<file path="src/rtl/dds_pkg.sv">
// Shared types and widths for the DDS frequency-sweep controller.
package dds_pkg;

    localparam int DDS_FW = 12;
    localparam int BCD_W  = 16;

    typedef enum logic [2:0] {
        S_IDLE,
        S_CHECK,
        S_SETTLE,
        S_MEASURE,
        S_REPORT,
        S_NEXT,
        S_DONE
    } state_e;

endpackage

</file>
<file path="src/rtl/dds_sweep_ctrl_sweep_timer.sv">
// Down-counter shared by the settle wait and the measurement timeout.
// Expires on the last counted cycle after a load of N, i.e. N cycles of count.
module sweep_timer #(
    parameter int W = 16
) (
    input  logic         clk,
    input  logic         rst,
    input  logic         i_load,
    input  logic [W-1:0] i_load_val,
    input  logic         i_count,
    output logic         o_expire
);

    logic [W-1:0] r_cnt;

    always_ff @(posedge clk or posedge rst) begin
        if (rst) begin
            r_cnt <= '0;
        end else if (i_load) begin
            r_cnt <= i_load_val;
        end else if (i_count && (r_cnt != '0)) begin
            r_cnt <= r_cnt - 1'b1;
        end
    end

    assign o_expire = (r_cnt <= W'(1));

endmodule

</file>
<file path="src/rtl/dds_sweep_ctrl.sv">
// Steps a DDS control word from start to stop, waits for the meter to settle,
// and reports one (control word, BCD reading) point per step.
module dds_sweep_ctrl
    import dds_pkg::*;
#(
    parameter int FW          = DDS_FW,
    parameter int SETTLE_CYC  = 16,
    parameter int TIMEOUT_CYC = 65535
) (
    input  logic             clk,
    input  logic             rst,
    input  logic             start,
    input  logic             abort,
    input  logic [FW-1:0]    freq_start,
    input  logic [FW-1:0]    freq_stop,
    input  logic [FW-1:0]    freq_step,
    input  logic             meas_valid,
    input  logic [BCD_W-1:0] meas_bcd,
    output logic [FW-1:0]    freq_ctl,
    output logic             busy,
    output logic             point_valid,
    output logic [FW-1:0]    point_freq,
    output logic [BCD_W-1:0] point_bcd,
    output logic             done,
    output logic             err
);

    localparam int TMAX = (SETTLE_CYC > TIMEOUT_CYC) ? SETTLE_CYC : TIMEOUT_CYC;
    localparam int TW   = $clog2(TMAX + 1);
    localparam logic [TW-1:0] SETTLE_LD  = TW'(SETTLE_CYC);
    localparam logic [TW-1:0] TIMEOUT_LD = TW'(TIMEOUT_CYC);

    state_e           r_state, w_next;
    logic [FW-1:0]    r_fstart, r_fstop, r_fstep;
    logic [FW-1:0]    r_freq_ctl, r_point_freq;
    logic [BCD_W-1:0] r_point_bcd;
    logic             r_busy, r_point_valid, r_done, r_err;

    logic             w_tmr_load, w_tmr_exp, w_tmr_count;
    logic [TW-1:0]    w_tmr_val;
    logic             w_latch, w_fail, w_first, w_capture, w_advance;
    logic             w_bad, w_at_stop;
    logic [FW:0]      w_sum;
    logic [FW-1:0]    w_step_freq;

    // One extra bit on the sum so a step past the top of the range clamps instead of wrapping.
    assign w_sum       = {1'b0, r_freq_ctl} + {1'b0, r_fstep};
    assign w_step_freq = (w_sum > {1'b0, r_fstop}) ? r_fstop : w_sum[FW-1:0];
    assign w_bad       = (r_fstep == '0) || (r_fstop < r_fstart);
    assign w_at_stop   = (r_freq_ctl == r_fstop);
    assign w_tmr_count = (r_state == S_SETTLE) || (r_state == S_MEASURE);

    sweep_timer #(.W(TW)) u_timer (
        .clk        (clk),
        .rst        (rst),
        .i_load     (w_tmr_load),
        .i_load_val (w_tmr_val),
        .i_count    (w_tmr_count),
        .o_expire   (w_tmr_exp)
    );

    always_ff @(posedge clk or posedge rst) begin
        if (rst) begin
            r_state <= S_IDLE;
        end else begin
            r_state <= w_next;
        end
    end

    always_comb begin
        w_next     = r_state;
        w_tmr_load = 1'b0;
        w_tmr_val  = '0;
        w_latch    = 1'b0;
        w_fail     = 1'b0;
        w_first    = 1'b0;
        w_capture  = 1'b0;
        w_advance  = 1'b0;
        case (r_state)
            S_IDLE: begin
                if (start) begin
                    w_next  = S_CHECK;
                    w_latch = 1'b1;
                end
            end
            S_CHECK: begin
                if (w_bad) begin
                    w_next = S_IDLE;
                    w_fail = 1'b1;
                end else begin
                    w_next     = S_SETTLE;
                    w_first    = 1'b1;
                    w_tmr_load = 1'b1;
                    w_tmr_val  = SETTLE_LD;
                end
            end
            S_SETTLE: begin
                // Meter pulses here belong to a gate window opened at the old frequency.
                if (w_tmr_exp) begin
                    w_next     = S_MEASURE;
                    w_tmr_load = 1'b1;
                    w_tmr_val  = TIMEOUT_LD;
                end
            end
            S_MEASURE: begin
                if (meas_valid) begin
                    w_next    = S_REPORT;
                    w_capture = 1'b1;
                end else if (w_tmr_exp) begin
                    w_next = S_IDLE;
                    w_fail = 1'b1;
                end
            end
            S_REPORT: begin
                w_next = S_NEXT;
            end
            S_NEXT: begin
                if (w_at_stop) begin
                    w_next = S_DONE;
                end else begin
                    w_next     = S_SETTLE;
                    w_advance  = 1'b1;
                    w_tmr_load = 1'b1;
                    w_tmr_val  = SETTLE_LD;
                end
            end
            S_DONE: begin
                w_next = S_IDLE;
            end
            default: begin
                w_next = S_IDLE;
            end
        endcase
        // Abort overrides every action, including a coincident capture or timeout.
        if (abort && (r_state != S_IDLE)) begin
            w_next     = S_IDLE;
            w_tmr_load = 1'b0;
            w_fail     = 1'b0;
            w_first    = 1'b0;
            w_capture  = 1'b0;
            w_advance  = 1'b0;
        end
    end

    always_ff @(posedge clk or posedge rst) begin
        if (rst) begin
            r_fstart      <= '0;
            r_fstop       <= '0;
            r_fstep       <= '0;
            r_freq_ctl    <= '0;
            r_point_freq  <= '0;
            r_point_bcd   <= '0;
            r_busy        <= 1'b0;
            r_point_valid <= 1'b0;
            r_done        <= 1'b0;
            r_err         <= 1'b0;
        end else begin
            r_point_valid <= w_capture;
            r_done        <= (w_next == S_DONE);
            if (w_latch) begin
                r_fstart <= freq_start;
                r_fstop  <= freq_stop;
                r_fstep  <= freq_step;
                r_err    <= 1'b0;
                r_busy   <= 1'b1;
            end else if ((w_next == S_IDLE) || (w_next == S_DONE)) begin
                r_busy <= 1'b0;
            end
            if (w_fail) begin
                r_err <= 1'b1;
            end
            if (w_first) begin
                r_freq_ctl <= r_fstart;
            end else if (w_advance) begin
                r_freq_ctl <= w_step_freq;
            end
            if (w_capture) begin
                r_point_freq <= r_freq_ctl;
                r_point_bcd  <= meas_bcd;
            end
        end
    end

    assign freq_ctl    = r_freq_ctl;
    assign busy        = r_busy;
    assign point_valid = r_point_valid;
    assign point_freq  = r_point_freq;
    assign point_bcd   = r_point_bcd;
    assign done        = r_done;
    assign err         = r_err;

endmodule

</file>
<file path="config.mk">
export PLATFORM = ihp-sg13g2
export DESIGN_NAME = dds_sweep_ctrl
export DESIGN_NICKNAME = d
export VERILOG_FILES = /design/src/rtl/dds_pkg.sv /design/src/rtl/dds_sweep_ctrl_sweep_timer.sv /design/src/rtl/dds_sweep_ctrl.sv
export SDC_FILE = /design/constraint.sdc
export NUM_CORES = 1
export LEC_CHECK = 0
export ABC_CLOCK_PERIOD_IN_PS = 2300
export BUFFER_PORTS_ARGS = -buffer_cell sg13g2_buf_2
export CAP_MARGIN = 20
export CORE_MARGIN = 35
export CORE_UTILIZATION = 53
export DETAILED_ROUTE_END_ITERATION = 8
export HOLD_SLACK_MARGIN = 0.02
export PLACE_DENSITY = 0.91
export SETUP_SLACK_MARGIN = 0.02
export SYNTH_ARGS = -nofsm -noshare
export SYNTH_HDL_FRONTEND = slang
export SYNTH_SLANG_ARGS = --single-unit
</file>
<file path="constraint.sdc">
create_clock -name clk -period 2.3 [get_ports clk]
set_input_delay 0.46 -clock clk [delete_from_list [all_inputs] [get_ports clk]]
set_output_delay 0.46 -clock clk [all_outputs]
set_load 0.03 [all_outputs]
</file>
<file path="ihp-sg13g2_excerpts/config.mk">
# Excerpt of ihp-sg13g2/config.mk
# The design's config.mk overrides what is set with ?=.
export DONT_USE_CELLS += \
sg13g2_lgcp_1 \
sg13g2_sighold \
sg13g2_slgcp_1 \
sg13g2_dfrbp_2
export IO_PLACER_V ?= Metal2
export IO_PLACER_H ?= Metal3
export MIN_ROUTING_LAYER    ?= Metal2
export MAX_ROUTING_LAYER    ?= Metal5
</file>
<file path="ihp-sg13g2_excerpts/tech.lef">
# Excerpt of ihp-sg13g2/lef/sg13g2_tech.lef
LAYER Metal2
  TYPE ROUTING ;
  DIRECTION VERTICAL ;
  PITCH 0.48 ;
  WIDTH 0.20 ;
END Metal2
LAYER Metal3
  TYPE ROUTING ;
  DIRECTION HORIZONTAL ;
  PITCH 0.42 ;
  WIDTH 0.20 ;
END Metal3
LAYER Metal4
  TYPE ROUTING ;
  DIRECTION VERTICAL ;
  PITCH 0.48 ;
  WIDTH 0.20 ;
END Metal4
LAYER Metal5
  TYPE ROUTING ;
  DIRECTION HORIZONTAL ;
  PITCH 0.42 ;
  WIDTH 0.20 ;
END Metal5
# Excerpt of ihp-sg13g2/lef/sg13g2_stdcell.lef
SITE CoreSite
  CLASS CORE ;
  SIZE 0.48 BY 3.78 ;
END CoreSite
</file>
<file path="ihp-sg13g2_excerpts/setRC.tcl">
# Excerpt of ihp-sg13g2/setRC.tcl
# Resistance in kohm and capacitance in pF, per um of wire. Final timing uses extracted values instead.
set_layer_rc -layer Metal2 -resistance 2.53519E-03 -capacitance 1.69121E-04
set_layer_rc -layer Metal3 -resistance 1.54329E-03 -capacitance 1.82832E-04
set_layer_rc -layer Metal4 -resistance 6.31424E-04 -capacitance 1.66454E-04
set_layer_rc -layer Metal5 -resistance 6.84051E-04 -capacitance 8.57431E-05
set_wire_rc -signal -resistance 2.07259E-03 -capacitance 1.73072E-04
set_wire_rc -clock -resistance 2.48603E-03 -capacitance 1.44812E-04
</file>
<file path="ihp-sg13g2_excerpts/cells.lib">
/* Excerpt of the cell library that the flow read, with its values unchanged. Cells: for some kinds
   of gate, the type with the most instances after synthesis (run 1). It also covers part of the
   worst setup path after synthesis (run 1). Delay tables are given for some arcs of that path. Of
   an arc's conditions, only those that set its delay on the path are kept. Other cells, attributes
   and tables are omitted. */
/* ihp-sg13g2/lib/sg13g2_stdcell_typ_1p20V_25C.lib */
library (sg13g2_stdcell_typ_1p20V_25C) {
  delay_model : table_lookup;
  capacitive_load_unit (1,pf);
  leakage_power_unit : "1pW";
  time_unit : "1ns";
  voltage_unit : "1V";
  nom_temperature : 25;
  nom_voltage : 1.2;
  operating_conditions (sg13g2_stdcell_typ_1p20V_25C) {
    process : 1;
    temperature : 25;
    voltage : 1.2;
  }
  lu_table_template (TIMING_DELAY_7x7ds1) {
    variable_1 : input_net_transition;
    variable_2 : total_output_net_capacitance;
  }
  cell (sg13g2_dfrbpq_1) {
    area : 48.9888;
    cell_leakage_power : 510.516;
    pin (Q) {
      direction : "output";
      function : "IQ";
      max_capacitance : 0.3;
      timing () {
        related_pin : "CLK";
        timing_sense : non_unate;
        timing_type : rising_edge;
        cell_fall (TIMING_DELAY_7x7ds1) {
          index_1 ("0.0186, 0.0966, 0.174, 0.3294, 0.6408, 1.263, 2.5074");
          index_2 ("0.001, 0.0234, 0.039, 0.0648, 0.108, 0.18, 0.3");
          values ( \
            "0.154285, 0.209118, 0.243731, 0.300859, 0.396453, 0.555453, 0.820278", \
            "0.191894, 0.246853, 0.281603, 0.338701, 0.434144, 0.593605, 0.857955", \
            "0.217177, 0.272107, 0.306819, 0.363899, 0.459339, 0.618299, 0.883161", \
            "0.253708, 0.308658, 0.343414, 0.400468, 0.495945, 0.654813, 0.919667", \
            "0.304544, 0.359502, 0.394272, 0.451322, 0.546755, 0.705678, 0.97054", \
            "0.373717, 0.428682, 0.463415, 0.520528, 0.615938, 0.774976, 1.03977", \
            "0.460282, 0.51517, 0.549932, 0.607023, 0.702482, 0.861511, 1.12629" \
          );
        }
      }
    }
    pin (CLK) {
      direction : "input";
      capacitance : 0.00276968;
    }
    pin (D) {
      direction : "input";
      capacitance : 0.00141962;
    }
    pin (RESET_B) {
      direction : "input";
      capacitance : 0.00508666;
    }
    ff (IQ,IQN) {
      clear : "RESET_B'";
      clocked_on : "CLK";
      next_state : "D";
    }
  }
  cell (sg13g2_mux2_1) {
    area : 18.144;
    cell_leakage_power : 246.339;
    pin (X) {
      direction : "output";
      function : "(!S*A0)+(S*A1)";
      max_capacitance : 0.3;
      timing () {
        related_pin : "S";
        timing_sense : negative_unate;
        timing_type : combinational;
        when : "(A0 * !A1)";
        cell_fall (TIMING_DELAY_7x7ds1) {
          index_1 ("0.0186, 0.0966, 0.174, 0.3294, 0.6408, 1.263, 2.5074");
          index_2 ("0.001, 0.0234, 0.039, 0.0648, 0.108, 0.18, 0.3");
          values ( \
            "0.138607, 0.204684, 0.240811, 0.299048, 0.395457, 0.555442, 0.821987", \
            "0.171992, 0.237997, 0.274246, 0.332492, 0.428918, 0.58914, 0.855724", \
            "0.193266, 0.259153, 0.295551, 0.353757, 0.450214, 0.610351, 0.876965", \
            "0.223782, 0.289763, 0.326061, 0.384371, 0.480781, 0.640974, 0.90745", \
            "0.268417, 0.334422, 0.370815, 0.429111, 0.525507, 0.685743, 0.952196", \
            "0.330238, 0.396961, 0.433315, 0.491585, 0.588106, 0.748273, 1.01484", \
            "0.412935, 0.481315, 0.517845, 0.576458, 0.672935, 0.833431, 1.0999" \
          );
        }
      }
    }
    pin (A0) {
      direction : "input";
      capacitance : 0.00278055;
    }
    pin (A1) {
      direction : "input";
      capacitance : 0.00288461;
    }
    pin (S) {
      direction : "input";
      capacitance : 0.00505031;
    }
  }
  cell (sg13g2_nor2_1) {
    area : 7.2576;
    cell_leakage_power : 82.9235;
    pin (Y) {
      direction : "output";
      function : "!(A+B)";
      max_capacitance : 0.3;
    }
    pin (A) {
      direction : "input";
      capacitance : 0.00304068;
    }
    pin (B) {
      direction : "input";
      capacitance : 0.00291906;
    }
  }
  cell (sg13g2_or3_1) {
    area : 12.7008;
    pin (X) {
      direction : "output";
      function : "(A+B+C)";
      max_capacitance : 0.3;
      timing () {
        related_pin : "C";
        timing_sense : positive_unate;
        timing_type : combinational;
        cell_rise (TIMING_DELAY_7x7ds1) {
          index_1 ("0.0186, 0.0966, 0.174, 0.3294, 0.6408, 1.263, 2.5074");
          index_2 ("0.001, 0.0234, 0.039, 0.0648, 0.108, 0.18, 0.3");
          values ( \
            "0.0563994, 0.122522, 0.165827, 0.23746, 0.356866, 0.555543, 0.886858", \
            "0.0926472, 0.159668, 0.203109, 0.274635, 0.393988, 0.593737, 0.924488", \
            "0.11542, 0.183625, 0.2273, 0.298759, 0.418055, 0.617061, 0.948263", \
            "0.147481, 0.219189, 0.262248, 0.333426, 0.452762, 0.651883, 0.982768", \
            "0.191863, 0.271665, 0.314704, 0.385793, 0.504485, 0.702911, 1.03452", \
            "0.24877, 0.34367, 0.387653, 0.458886, 0.576995, 0.775897, 1.10679", \
            "0.318569, 0.438842, 0.487525, 0.560107, 0.680719, 0.877619, 1.20917" \
          );
        }
      }
    }
    pin (A) {
      direction : "input";
      capacitance : 0.00259423;
    }
    pin (B) {
      direction : "input";
      capacitance : 0.00252763;
    }
    pin (C) {
      direction : "input";
      capacitance : 0.00240308;
    }
  }
}
</file>
## Word-level counts from Yosys, hierarchy flattened

Index checks and enable logic that the tools add are counted.

| cells by class | value |
|---|---|
| bitwise gates (word level) | 0 |
| muxes and demuxes | 39 |
| $mul | 0 |
| $add $sub $neg | 2 |
| shift-type cells | 0 |
| eq/ne operators | 7 |
| order comparisons | 3 |
| divide/modulo/power cells | 0 |
| reduce and logical (&&, ||, !) cells | 14 |

Operator list:

| operator | count |
|---|---|
| two-way mux 16 bit | 3 |
| case mux 16 bit (3 select lines) | 1 |
| two-way mux 12 bit | 3 |
| two-way mux 1 bit | 20 |
| two-way mux 3 bit | 6 |
| case mux 3 bit (6 select lines) | 1 |
| less-or-equal comparator 16 x 1 -> 1 bit, second input constant | 1 |
| nonzero test 16 bit | 1 |
| subtractor 16 x 1 -> 16 bit, second input constant | 1 |
| adder 12 x 12 -> 13 bit | 1 |
| > comparator 13 x 12 -> 1 bit | 1 |
| == test 12 bit | 1 |
| zero test 12 bit | 1 |
| < comparator 12 bit | 1 |
| two-way mux 5 bit | 2 |
| == test 3 bit, second input constant | 3 |
| nonzero test 2 bit | 4 |
| == test 3 x 2 -> 1 bit, second input constant | 2 |
| zero test 3 bit | 2 |
| == test 3 x 1 -> 1 bit, second input constant | 1 |
| logical OR 1 bit | 3 |
| case mux 1 bit (3 select lines) | 1 |
| nonzero test 3 bit | 1 |
| logical AND 1 bit | 2 |
| other kinds (2) | 2 |

| word-level totals | value |
|---|---|
| memory bits (writable) | 0 |
| ROM bits | 0 |
| bits in latches | 0 |
| register bits after elaboration | 99 |
| memories | 0 |
| input bits | 57 |
| output and inout port bits | 44 |

## Logic depth before layout (Yosys ltp)

Gate-level depths: netlist (run 1).

| depth | value |
|---|---|
| depth in word-level cells | 9 |
| mapped depth | 17 |
| depth with buffers taken out | 13 |

## By module

Synthesis (run 1) repeated with hierarchy kept, for this count alone.

| unflattened totals | value |
|---|---|
| cell total of the unflattened synthesis | 687 |
| area, all modules | 11428.0 um^2 |

Modules (own cells, without submodules):

| module | cells each | area an instance (um^2) | seq. area each (um^2) | times used |
|---|---|---|---|---|
| dds_sweep_ctrl | 578 | 9671.8 | 4066.1 | 1 |
| sweep_timer | 109 | 1756.2 | 783.8 | 1 |

## Worst setup path before layout (run 1)

OpenSTA, ideal clock, no wires.

| timing | value |
|---|---|
| kind | register to register |
| from | register r_freq_ctl[1], in the netlist freq_ctl[1] |
| to | register r_freq_ctl[8], in the netlist freq_ctl[8] |
| arrival | 2.204 ns |
| data required time | 2.172 ns |
| path buffers | 3 |
| slack | -0.032 ns |
| cell stages (with the launch flop) | 17 |
| library setup time | 0.128 ns |
| path through | dfrbpq_1 -> buf_16 -> or2_2 -> a221oi_1 -> or3_1 -> buf_8 -> a21o_1 -> or4_1 -> nand4_1 -> nand2_2 -> and3_1 -> buf_4 -> a21oi_1 -> and4_2 -> a221oi_1 -> mux2_1 -> o21ai_1 |

| on the way | value |
|---|---|
| longest elaborated chain between the ends | 5 |
| elaborated cells on any way between the ends | 10 |

Ends and longest elaborated chain:

| item | line | source |
|---|---|---|
| start: declaration | dds_sweep_ctrl.sv:35 | `logic [FW-1:0] r_freq_ctl, r_point_freq;` |
| start signal: assignment | dds_sweep_ctrl.sv:173 | `r_freq_ctl <= r_fstart;` |
| start signal: assignment | dds_sweep_ctrl.sv:175 | `r_freq_ctl <= w_step_freq;` |
| adder 12 x 12 -> 13 bit / == test 12 bit (equally long branches) | dds_sweep_ctrl.sv:47, dds_sweep_ctrl.sv:50 |  |
| > comparator 13 x 12 -> 1 bit / two-way mux 1 bit (equally long branches) | dds_sweep_ctrl.sv:48, dds_sweep_ctrl.sv:118 |  |
| two-way mux 12 bit / two-way mux 1 bit (equally long branches) | dds_sweep_ctrl.sv:48, dds_sweep_ctrl.sv:79 |  |
| two-way mux 12 bit / two-way mux 1 bit (equally long branches) | dds_sweep_ctrl.sv:174, dds_sweep_ctrl.sv:135 |  |
| two-way mux 12 bit / nonzero test 2 bit (equally long branches) | n/a |  |

Several ways; a longest one is shown, not always the timed one. The select of a mux whose other input is x is not followed.
A chain may end at the register's enable or synchronous reset.

## Worst setup path after layout (run 1)

| timing | value |
|---|---|
| from | register r_freq_ctl[2], in the netlist freq_ctl[2] |
| to | register r_freq_ctl[8], in the netlist freq_ctl[8] |

The elaborated chain is that of the path after synthesis.

## Cells and area after synthesis (run 1), for the excerpt's cell types

Instances and area:

| library cell | count | area of all instances (um^2) |
|---|---|---|
| dfrbpq_1 | 99 | 4849.9 |
| mux2_1 | 66 | 1197.5 |
| nor2_1 | 50 | 362.9 |
| or3_1 | 2 | 25.4 |
| types not in the excerpt (35) | 483 | 5052.3 |
| total | 700 | 11488.0 |

## Cell delays on the worst setup path before layout (run 1)

OpenSTA, ideal clock, no wires.

| start of the path | value |
|---|---|
| kind | register to register |
| clock arrival at the launching flip-flop | 0.0000 ns |

Arc by arc:

| library cell | arc | edges | input transition (ns) | fanout | output load (pF) | cell delay (ns) |
|---|---|---|---|---|---|---|
| dfrbpq_1 | CLK -> Q | rise -> fall | 0.0000 | 2 | 0.0468 | 0.2519 |
| buf_16 | A -> X | fall -> fall | 0.1482 | 8 | 0.0281 | 0.1216 |
| or2_2 | A -> X | fall -> fall | 0.0264 | 4 | 0.0116 | 0.1417 |
| a221oi_1 | B1 -> Y | fall -> rise | 0.0458 | 4 | 0.0116 | 0.1999 |
| or3_1 | C -> X | rise -> rise | 0.2120 | 1 | 0.0087 | 0.1470 |
| buf_8 | A -> X | rise -> rise | 0.0514 | 7 | 0.0257 | 0.0815 |
| a21o_1 | A1 -> X | rise -> rise | 0.0277 | 4 | 0.0113 | 0.1174 |
| or4_1 | A -> X | rise -> rise | 0.0616 | 2 | 0.0062 | 0.1076 |
| nand4_1 | C -> Y | rise -> fall | 0.0397 | 2 | 0.0084 | 0.1455 |
| nand2_2 | B -> Y | fall -> rise | 0.1333 | 4 | 0.0147 | 0.0832 |
| and3_1 | B -> X | rise -> rise | 0.0631 | 1 | 0.0039 | 0.1263 |
| buf_4 | A -> X | rise -> rise | 0.0381 | 5 | 0.0143 | 0.0922 |
| a21oi_1 | B1 -> Y | rise -> fall | 0.0326 | 1 | 0.0024 | 0.0298 |
| and4_2 | D -> X | fall -> fall | 0.0459 | 1 | 0.0029 | 0.1056 |
| a221oi_1 | B1 -> Y | fall -> rise | 0.0246 | 2 | 0.0102 | 0.1800 |
| mux2_1 | S -> X | rise -> fall | 0.1960 | 1 | 0.0032 | 0.2039 |
| o21ai_1 | A2 -> Y | fall -> rise | 0.0375 | 1 | 0.0014 | 0.0685 |

| end of the path | value |
|---|---|
| arrival | 2.2037 ns |
| data required time | 2.1719 ns |
| slack | -0.0318 ns |

==> results of run 1 <==
cell type report:
| cell class | count | area, um^2 | share of cell area [%] |
|---|---|---|---|
| Timing Repair Buffer | 216 | 1860 | 13.9 |
| Inverter | 33 | 185 | 1.38 |
| Multi-Input combinational cell | 506 | 5700 | 42.4 |
| Sequential cell | 99 | 4860 | 36.2 |
| Clock inverter | 13 | 70.8 | 0.527 |
| Clock buffer | 19 | 764 | 5.68 |
synthesized netlist by cell type, drive strengths merged:
master,number
mux2,69
dfrbpq,99
and2,19
o21ai,39
a21o,10
or3,3
a221oi,15
inv,33
nor4,15
nor2,52
xnor2,12
or2,9
a22oi,21
and4,1
buf,62
nand4,16
or4,9
xor2,22
a21oi,37
nand3,42
nand2,36
and3,7
nand2b,20
nor2b,12
nor3,31
nand3b,9
sequential cells by signal (all words and copies together) (netlist names):
register	cells
point_bcd	16
u_timer.r_cnt	16
freq_ctl	12
point_freq	12
r_fstart	12
r_fstep	12
r_fstop	12
r_state	3
busy	1
done	1
err	1
point_valid	1
metrics by stage:
| stage | hold slack, ps | TNS (ps) | utilization (%) |
|---|---|---|---|
| 6_report | 296 | -867 | 63.7 |
| 5_1_grt | 315 | -1780 | 63.7 |
| 4_1_cts | 302 | 0 | 62.9 |
| 3_5_place_dp | 294 | -159 | 58.5 |
| 3_3_place_gp | 292 | 0 | 58.5 |
| 2_1_floorplan | 281 | 0 | - |
critical path, delay by kind of cell, from the launching register on:
| kind | cells | cell delay [ps] |
|---|---|---|
| compound gates | 6 | 820 |
| buf+inv | 3 | 430 |
| xor+xnor | 2 | 350 |
| simple gates | 3 | 320 |
| flops | 1 | 260 |
| mux | 1 | 170 |
cell families (layout without fill, tap and decap cells):
| family | after synthesis | after routing | synth area share [%] |
|---|---|---|---|
| compound gates | 122 | 122 | 11.1 |
| mux | 69 | 69 | 10.9 |
| buf+inv | 95 | 281 | 8.58 |
| xor+xnor | 34 | 34 | 4.30 |
| flops | 99 | 99 | 42.2 |
| simple gates | 281 | 281 | 22.8 |
worst min path at each step:
stage	startpoint	to	slack [ps]	cells past startpoint
finish	busy$_DFFE_PP0P_	busy$_DFFE_PP0P_	300	2
global route	meas_bcd[2]	point_bcd[2]$_DFFE_PP0P_	320	2
CTS	busy$_DFFE_PP0P_	busy$_DFFE_PP0P_	300	2
detailed placement	busy$_DFFE_PP0P_	busy$_DFFE_PP0P_	290	2
global placement	busy$_DFFE_PP0P_	busy$_DFFE_PP0P_	290	2
floorplan	u_timer.r_cnt[15]$_DFFE_PP0P_	u_timer.r_cnt[15]$_DFFE_PP0P_	280	2
repair_timing:
action	in CTS	in global routing
setup buffers	8	8
endpoints found under the setup margin	9	12
pin swaps	10	23
gates resized for setup	8	21
layer usage:
layer   GRT usage, %  wire length, um  up-vias
Metal3          11.0            11400      347
Metal5             0               93        -
Metal1             -                -     2907
Metal2          17.4            13500     2791
Metal4         0.262             2030       12
==> impl_metrics.tcl, run 1 <==
set metrics [dict create \
    n_diodes 0 \
    die-height_um 217 \
    worstSetupEndpointType "register" \
    clock.fmax_mhz 403 \
    drt.antenna.violating_nets 0 \
    worstPathCellList "buf_2 -> xor2_1 -> xnor2_1 -> buf_1 -> nor3_1 -> a221oi_1 -> a22oi_1 -> a22oi_1 -> nand2_1 -> a21oi_1 -> nand3_1 -> a221oi_1 -> buf_2 -> mux2_1 -> o21ai_1" \
    initial_core_util_pct 54.5 \
    final_common_cell "buf_2" \
    vias_per_cell 6.84 \
    ff2ff_setup_slack_ps -180 \
    post_synthesis_area_per_instance_um2 16.4 \
    final_min_period_over_clock_period_pct 108 \
    worstMarginPinSlew_ps 319 \
    synthesis.area_um2 11500 \
    setup.worst_path.start "freq_ctl[2]$_DFFE_PP0P_" \
    post_synth_num_cell_types 39 \
    ys_warn_count 1 \
    die_w_um 217 \
    cts.root.buffer_cell "buf_8" \
    drive_gt1_share_pct 19.3 \
    worst-path-max-fanout 5 \
    timing.final.ws_setup_ps -181 \
    layout_common_cells "115 x buf_2, 98 x buf_1, 94 x dfrbpq_1" \
    rsz0062_at_grt "true" \
    worst_setup_hold_path_clk_slew_ps 30 \
    final_net_count 930 \
    areaGrowthSynthToFinish_pct 17.0 \
    worst-endpoint-required_ps 2470 \
    vias 6057 \
    number_of_levels_in_the_clock_h_tree 4 \
    outcome "finished with violations" \
    via_count_of_the_first_global_routing_pass 5713 \
    timing.setup.critical_path_class "register to register" \
    drt_first_pass_iters 6 \
    fin_cells 886 \
    rows 38 \
    route.detailed.drc 0 \
    cts_made_buffers 17 \
    routed_wire_length_per_instance_um 30.5 \
    wire_length_of_the_first_global_routing_pass_mm 38.7 \
    regToRegStartpoint "freq_ctl[2]$_DFFE_PP0P_" \
    grt_start_max_net_pins 17 \
    number_of_well_taps 0 \
    pin_count 101 \
    layout.filler_cells 1036 \
    mappedNetlistNets 757 \
    normalized_max_slew_margin_pct 87.3 \
    placement.setup.worst_slack_ps -59.9 \
    placement.cell_area_um2 12300 \
    timing.critical_path.slowest_stage_cell "dfrbpq_1" \
    clockBufferDepth 2 \
    synth-seq-cells 99 \
    synth_seq_area_share_pct 42.2 \
    dp.cells 838 \
    port_buffers 100 \
    clock-skew-final_ps 6.54 \
    grt_overflow_total 0 \
    postCtsHoldBufs 0 \
    timing.critical_path.slowest_cell_delay_ps 260 \
    total_die_area_um2 47200 \
    reg2regPathDepth 15 \
    worst_setup_path_endpoint "freq_ctl[8]$_DFFE_PP0P_" \
    hpwl_reported_at_the_end_of_detailed_placement_mm 20.0 \
    gp_congestion 0.503 \
    worst_hold_path_type "register to register" \
    final_worst_path_period_need_ps 2480 \
    route.final.wire_length_mm 27.1 \
    design_area_um2 13400 \
    hold_violations 0 \
    globalRouteTotalUtil_pct 7.00 \
    timing_max_transition_violations_final 0 \
    drtIter0Drc 412 \
    synthDominantCellAreaShare_pct 42.2 \
    violations "max-fanout violations, negative setup slack" \
    worst_setup_path_start_kind "register" \
    max_cap_viol_count 0 \
    tritoncts "built" \
    clk-insertion-delay-late_ps 300 \
    antenna_found_initial 0 \
    synthTopCellsByArea "dfrbpq_1 42%, mux2_1 10%, buf_8 3.7%" \
    clock_sinks 99 \
    synthesis.instances 700 \
    synth_top_area_cell "dfrbpq_1" \
    final_report_setup_violation_count 11 \
    timing.critical_path.arrival_ps 2650 \
    max_fanout_violation_count 1 \
    core-area_um2 21100 \
    reg2reg_to "freq_ctl[8]$_DFFE_PP0P_" \
]
Power of run 1 is left out: the tool's default activity adds up to more than one toggle a clock period on the data nets, which glitch-free logic cannot reach.
==> run 2, diff against run 1 <==
--- a/config.mk
+++ b/config.mk
@@ -14,6 +14,7 @@
 export HOLD_SLACK_MARGIN = 0.02
 export PLACE_DENSITY = 0.91
 export SETUP_SLACK_MARGIN = 0.02
+export SKIP_CTS_REPAIR_TIMING = 1
 export SYNTH_ARGS = -nofsm -noshare
 export SYNTH_HDL_FRONTEND = slang
 export SYNTH_SLANG_ARGS = --single-unit
==> run 2 against run 1 <==
Effect of this change: the flow still finishes with violations (max-fanout violations, negative setup slack); cell count rose by 0.23%; clock skew increased by 1.7 ps; setup slack gained 110 ps; fmax grew 4.6%; core utilization down 0.17 points; worst hold slack is essentially flat; first-iteration DRC count decreased by 7.0%; highest routed layer unchanged.
==> impl_metrics.tcl, run 2 (synthesized netlist as in run 1, its figures left out) <==
set metrics [dict create \
    clockBufferDepth 2 \
    final_net_count 932 \
    die-height_um 217 \
    worst-endpoint-required_ps 2450 \
    layout_common_cells "114 x buf_2, 105 x buf_1, 95 x dfrbpq_1" \
    wire_length_of_the_first_global_routing_pass_mm 38.0 \
    drtIter0Drc 383 \
    clock-skew-final_ps 8.28 \
    timing.final.ws_setup_ps -71.9 \
    vias_per_cell 6.61 \
    reg2regPathDepth 14 \
    grt_overflow_total 0 \
    regToRegStartpoint "r_fstep[0]$_DFFE_PP0P_" \
    timing.critical_path.arrival_ps 2520 \
    worstPathCellList "buf_2 -> a22oi_1 -> nand3b_1 -> a221oi_1 -> nor3_2 -> xor2_1 -> nor2_1 -> a22oi_1 -> nand4_1 -> nand4_1 -> nand3_1 -> a21oi_2 -> mux2_2 -> nor4_2" \
    holdCritStartpoint "busy$_DFFE_PP0P_" \
    hold_ws_ps 296 \
    violations "max-fanout violations, negative setup slack" \
    final_common_cell "buf_2" \
    drive_gt1_share_pct 18.9 \
    outcome "finished with violations" \
    final_report_setup_violation_count 7 \
    drt.antenna.violating_nets 0 \
    worstMarginPinSlew_ps 330 \
    timing.critical_path.slowest_cell_delay_ps 230 \
    via_count_of_the_first_global_routing_pass 5615 \
    route.final.wire_length_mm 26.0 \
    globalRouteTotalUtil_pct 6.84 \
    initial_core_util_pct 54.5 \
    number_of_levels_in_the_clock_h_tree 4 \
    pin_count 101 \
    port_buffers 100 \
    reg2reg_to "freq_ctl[3]$_DFFE_PP0P_" \
    tritoncts "built" \
    normalized_max_slew_margin_pct 86.8 \
    antenna_found_initial 0 \
    cts_made_buffers 17 \
    gp_congestion 0.503 \
    timing.setup.critical_path_class "register to register" \
    worst_setup_hold_path_clk_slew_ps 30 \
    areaGrowthSynthToFinish_pct 16.6 \
    worst_hold_path_type "register to register" \
    clock_sinks 99 \
    worstSetupEndpointType "register" \
    final_worst_path_period_need_ps 2370 \
    grt_start_max_net_pins 17 \
    hold_end "busy$_DFFE_PP0P_" \
    worst_setup_path_start_kind "register" \
    final_min_period_over_clock_period_pct 103 \
    vias 5871 \
    die_w_um 217 \
    number_of_well_taps 0 \
    timing.critical_path.slowest_stage_cell "mux2_2" \
    hpwl_reported_at_the_end_of_detailed_placement_mm 20.0 \
    route.detailed.drc 0 \
    timing_max_transition_violations_final 0 \
    ff2ff_setup_slack_ps -70 \
    core-area_um2 21100 \
    n_diodes 0 \
    rsz0062_at_grt "true" \
    clock.fmax_mhz 422 \
    clk-insertion-delay-late_ps 300 \
    routed_wire_length_per_instance_um 29.2 \
    total_die_area_um2 47200 \
    max_cap_viol_count 0 \
    drt_first_pass_iters 5 \
    timing.hold.worst_path_depth 2 \
    max_fanout_violation_count 1 \
    hold_violations 0 \
    rows 38 \
    worst-path-max-fanout 7 \
    cts.root.buffer_cell "buf_8" \
]
run 2: how the worst max path moves through the flow:
stage | from | endpoint | slack, ps | cells past startpoint
2_1_floorplan | freq_ctl[1]$_DFFE_PP0P_ | freq_ctl[8]$_DFFE_PP0P_ | 10 | 16
3_3_place_gp | freq_ctl[1]$_DFFE_PP0P_ | freq_ctl[2]$_DFFE_PP0P_ | 80 | 16
3_5_place_dp | r_fstep[0]$_DFFE_PP0P_ | freq_ctl[2]$_DFFE_PP0P_ | -60 | 16
4_1_cts | r_fstep[0]$_DFFE_PP0P_ | freq_ctl[2]$_DFFE_PP0P_ | -90 | 16
5_1_grt | freq_ctl[0]$_DFFE_PP0P_ | freq_ctl[3]$_DFFE_PP0P_ | -190 | 14
6_report | r_fstep[0]$_DFFE_PP0P_ | freq_ctl[3]$_DFFE_PP0P_ | -70 | 14
run 2: routing by layer:
| layer | vias up | wire, um | GRT usage, % |
|---|---|---|---|
| Metal5 | - | 12 | 0 |
| Metal4 | 5 | 1400 | 0.0542 |
| Metal3 | 238 | 11200 | 10.9 |
| Metal2 | 2718 | 13400 | 17.0 |
| Metal1 | 2910 | - | - |
run 2: per-stage QoR:
stage	instances	util [%]	TNS (ps)	instance area, um^2	worst slack [ps]
floorplan	700	-	0	11500	12.4
CTS	870	62.4	-443	13200	-92.3
global placement	838	58.5	0	12300	81.8
finish	888	63.5	-203	13400	-71.9
global route	888	63.5	-1580	13400	-194
detailed placement	838	58.5	-159	12300	-59.9
run 2: area by class of cell:
| type | count | area [um^2] |
|---|---|---|
| Multi-Input combinational cell | 506 | 5720 |
| Clock inverter | 13 | 70.8 |
| Clock buffer | 19 | 764 |
| Inverter | 33 | 185 |
| Sequential cell | 99 | 4860 |
| Timing Repair Buffer | 218 | 1810 |
| Fill cell | 1043 | 7700 |
run 2: critical path, delay by kind of cell, from the launching register on:
family                 cells  cell delay [ps]
AND/OR/NAND/NOR            7              820
AO/OA/AOI/OAI              4              650
multiplexers               1              230
flip-flops                 1              190
XOR/XNOR                   1              190
buffers and inverters      1              130
Power of run 2 is left out for the same reason.
==> run 3, diff against run 2 <==
--- a/config.mk
+++ b/config.mk
@@ -9,10 +9,10 @@
 export BUFFER_PORTS_ARGS = -buffer_cell sg13g2_buf_2
 export CAP_MARGIN = 20
 export CORE_MARGIN = 35
-export CORE_UTILIZATION = 53
+export CORE_UTILIZATION = 45
 export DETAILED_ROUTE_END_ITERATION = 8
 export HOLD_SLACK_MARGIN = 0.02
-export PLACE_DENSITY = 0.91
+export PLACE_DENSITY = 0.8
 export SETUP_SLACK_MARGIN = 0.02
 export SKIP_CTS_REPAIR_TIMING = 1
 export SYNTH_ARGS = -nofsm -noshare
==> run 3 against run 2 <==
Effect of this change: the run still ends with max-fanout violations, negative setup slack unresolved; critical path depth stayed put; clock-buffer cell count stayed put; die area is 12% higher; fmax is 2.0% higher; critical path type unchanged; critical endpoint is now freq_ctl[7]$_DFFE_PP0P_; largest cell class unchanged; highest routed layer is now Metal4.
==> impl_metrics.tcl, run 3 (synthesized netlist as in run 1, its figures left out) <==
set metrics [dict create \
    clock.fmax_mhz 430 \
    final_report_setup_violation_count 4 \
    violations "max-fanout violations, negative setup slack" \
    timing.critical_path.buf_inv 1 \
    clock_sinks 99 \
    route.final.wire_length_mm 24.9 \
    hpwl_reported_at_the_end_of_detailed_placement_mm 19.9 \
    via_count_of_the_first_global_routing_pass 5595 \
    final_core_util_pct 54.5 \
    grt_start_max_net_pins 17 \
    global_route.usage.metal2_pct 14.7 \
    final_worst_path_period_need_ps 2320 \
    outcome "finished with violations" \
    wire_length_of_the_first_global_routing_pass_mm 37.2 \
    timing.critical_path.slowest_stage_cell "or3_2" \
    antenna_found_initial 0 \
    fin_cells 894 \
    rsz0062_at_grt "true" \
    pin_count 101 \
    groute.layer.metal4.usage_pct 0 \
    vias_per_cell 6.24 \
    drt.antenna.violating_nets 0 \
    worst-endpoint-required_ps 2430 \
    drive_gt1_share_pct 19.0 \
    worstPathCellList "and2_2 -> a221oi_1 -> or3_2 -> a21o_1 -> or4_1 -> nand4_1 -> buf_1 -> and2_1 -> nand4_1 -> nand4_1 -> nand3_1 -> a21oi_2 -> nand3b_1 -> nand3_1" \
    timing.setup.critical_path_class "register to register" \
    crit_top_cell "nand4_1" \
    max_cap_viol_count 0 \
    worst-path-max-fanout 8 \
    grt_overflow_total 0 \
    timing.critical_path.slowest_cell_delay_ps 260 \
    clock-skew-final_ps 5.08 \
    hold_violations 0 \
    dp.cells 839 \
    initial_core_util_pct 46.5 \
    rows 41 \
    number_of_well_taps 0 \
    timing.final.ws_setup_ps -24.4 \
    final_min_period_over_clock_period_pct 101 \
    core-area_um2 24700 \
    tritoncts "built" \
    clk-insertion-delay-late_ps 300 \
    routed_wire_length_per_instance_um 27.8 \
    timing_max_transition_violations_final 0 \
    gr_peak_layer "Metal2" \
    max_fanout_violation_count 1 \
    die_w_um 230 \
    worstMarginPinSlew_ps 528 \
    final_net_count 938 \
    route.detailed.drc 0 \
    worst_hold_path_type "register to register" \
    number_of_levels_in_the_clock_h_tree 4 \
    gp_congestion 0.507 \
    drtIter0Drc 338 \
    worst_setup_path_start_kind "register" \
    worstSetupEndpointType "register" \
    cts_made_buffers 17 \
    final_common_cell "buf_2" \
    drt_first_pass_iters 4 \
    normalized_max_slew_margin_pct 78.9 \
    timing.critical_path.arrival_ps 2460 \
    clockBufferDepth 2 \
    cts.root.buffer_cell "buf_8" \
    areaGrowthSynthToFinish_pct 17.2 \
    layout_common_cells "113 x buf_2, 109 x buf_1, 94 x dfrbpq_1" \
    worst_setup_hold_path_clk_slew_ps 30 \
    worst_path_dominant_cell_family "simple AND/OR/NAND/NOR gates" \
    vias 5583 \
    die-height_um 230 \
    n_diodes 0 \
    total_die_area_um2 52800 \
    port_buffers 100 \
    grt_util_metal3_pct 10.3 \
    globalRouteTotalUtil_pct 6.16 \
]
==> run 3: changes by cell type in the layout (fill, tap and decap cells not counted), sizes merged <==
cell,change
buf,+6
==> run 3: final timing paths <==
kind	to	startpoint	slack, ps	cells past startpoint
min in group asynchronous	u_timer.r_cnt[7]$_DFFE_PP0P_	rst	440	2
worst min register to register	u_timer.r_cnt[15]$_DFFE_PP0P_	u_timer.r_cnt[15]$_DFFE_PP0P_	310	2
worst max register to register	freq_ctl[7]$_DFFE_PP0P_	r_fstep[0]$_DFFE_PP0P_	-20	14
max in group asynchronous	point_bcd[6]$_DFFE_PP0P_	rst	1220	5
worst max-delay path	freq_ctl[7]$_DFFE_PP0P_	r_fstep[0]$_DFFE_PP0P_	-20	14
worst min-delay path	u_timer.r_cnt[15]$_DFFE_PP0P_	u_timer.r_cnt[15]$_DFFE_PP0P_	310	2
==> run 3: stage by stage <==
| step | worst slack, ps | setup TNS [ps] | area [um^2] | hold slack, ps |
|---|---|---|---|---|
| finish | -24.4 | -54.5 | 13500 | 307 |
| CTS | -60.9 | -227 | 13200 | 302 |
| detailed placement | -26.5 | -58.0 | 12400 | 301 |
| global placement | 40.3 | 0 | 12400 | 294 |
| floorplan | 12.4 | 0 | 11500 | 281 |
| global route | -195 | -1380 | 13500 | 302 |
==> run 3: layout make-up <==
cell class	instances	area [um^2]
inverters	33	185
multi-input cells	506	5710
repair buffers	224	1880
clock inverters	13	70.8
fillers	1354	11200
clock buffers	19	764
flip-flops and latches	99	4860
==> run 3: metal layers <==
metal   wire (um)  vias up
Metal5          0        -
Metal2      12900     2545
Metal4        640        0
Metal3      11300      117
Metal1          -     2921
==> run 3: worst min-delay path: cells and delay by family, from the launching register on <==
family	cells	cell delay [ps]
AO/OA/AOI/OAI	2	90
flip-flops	1	180
Power of run 3 is left out for the same reason.
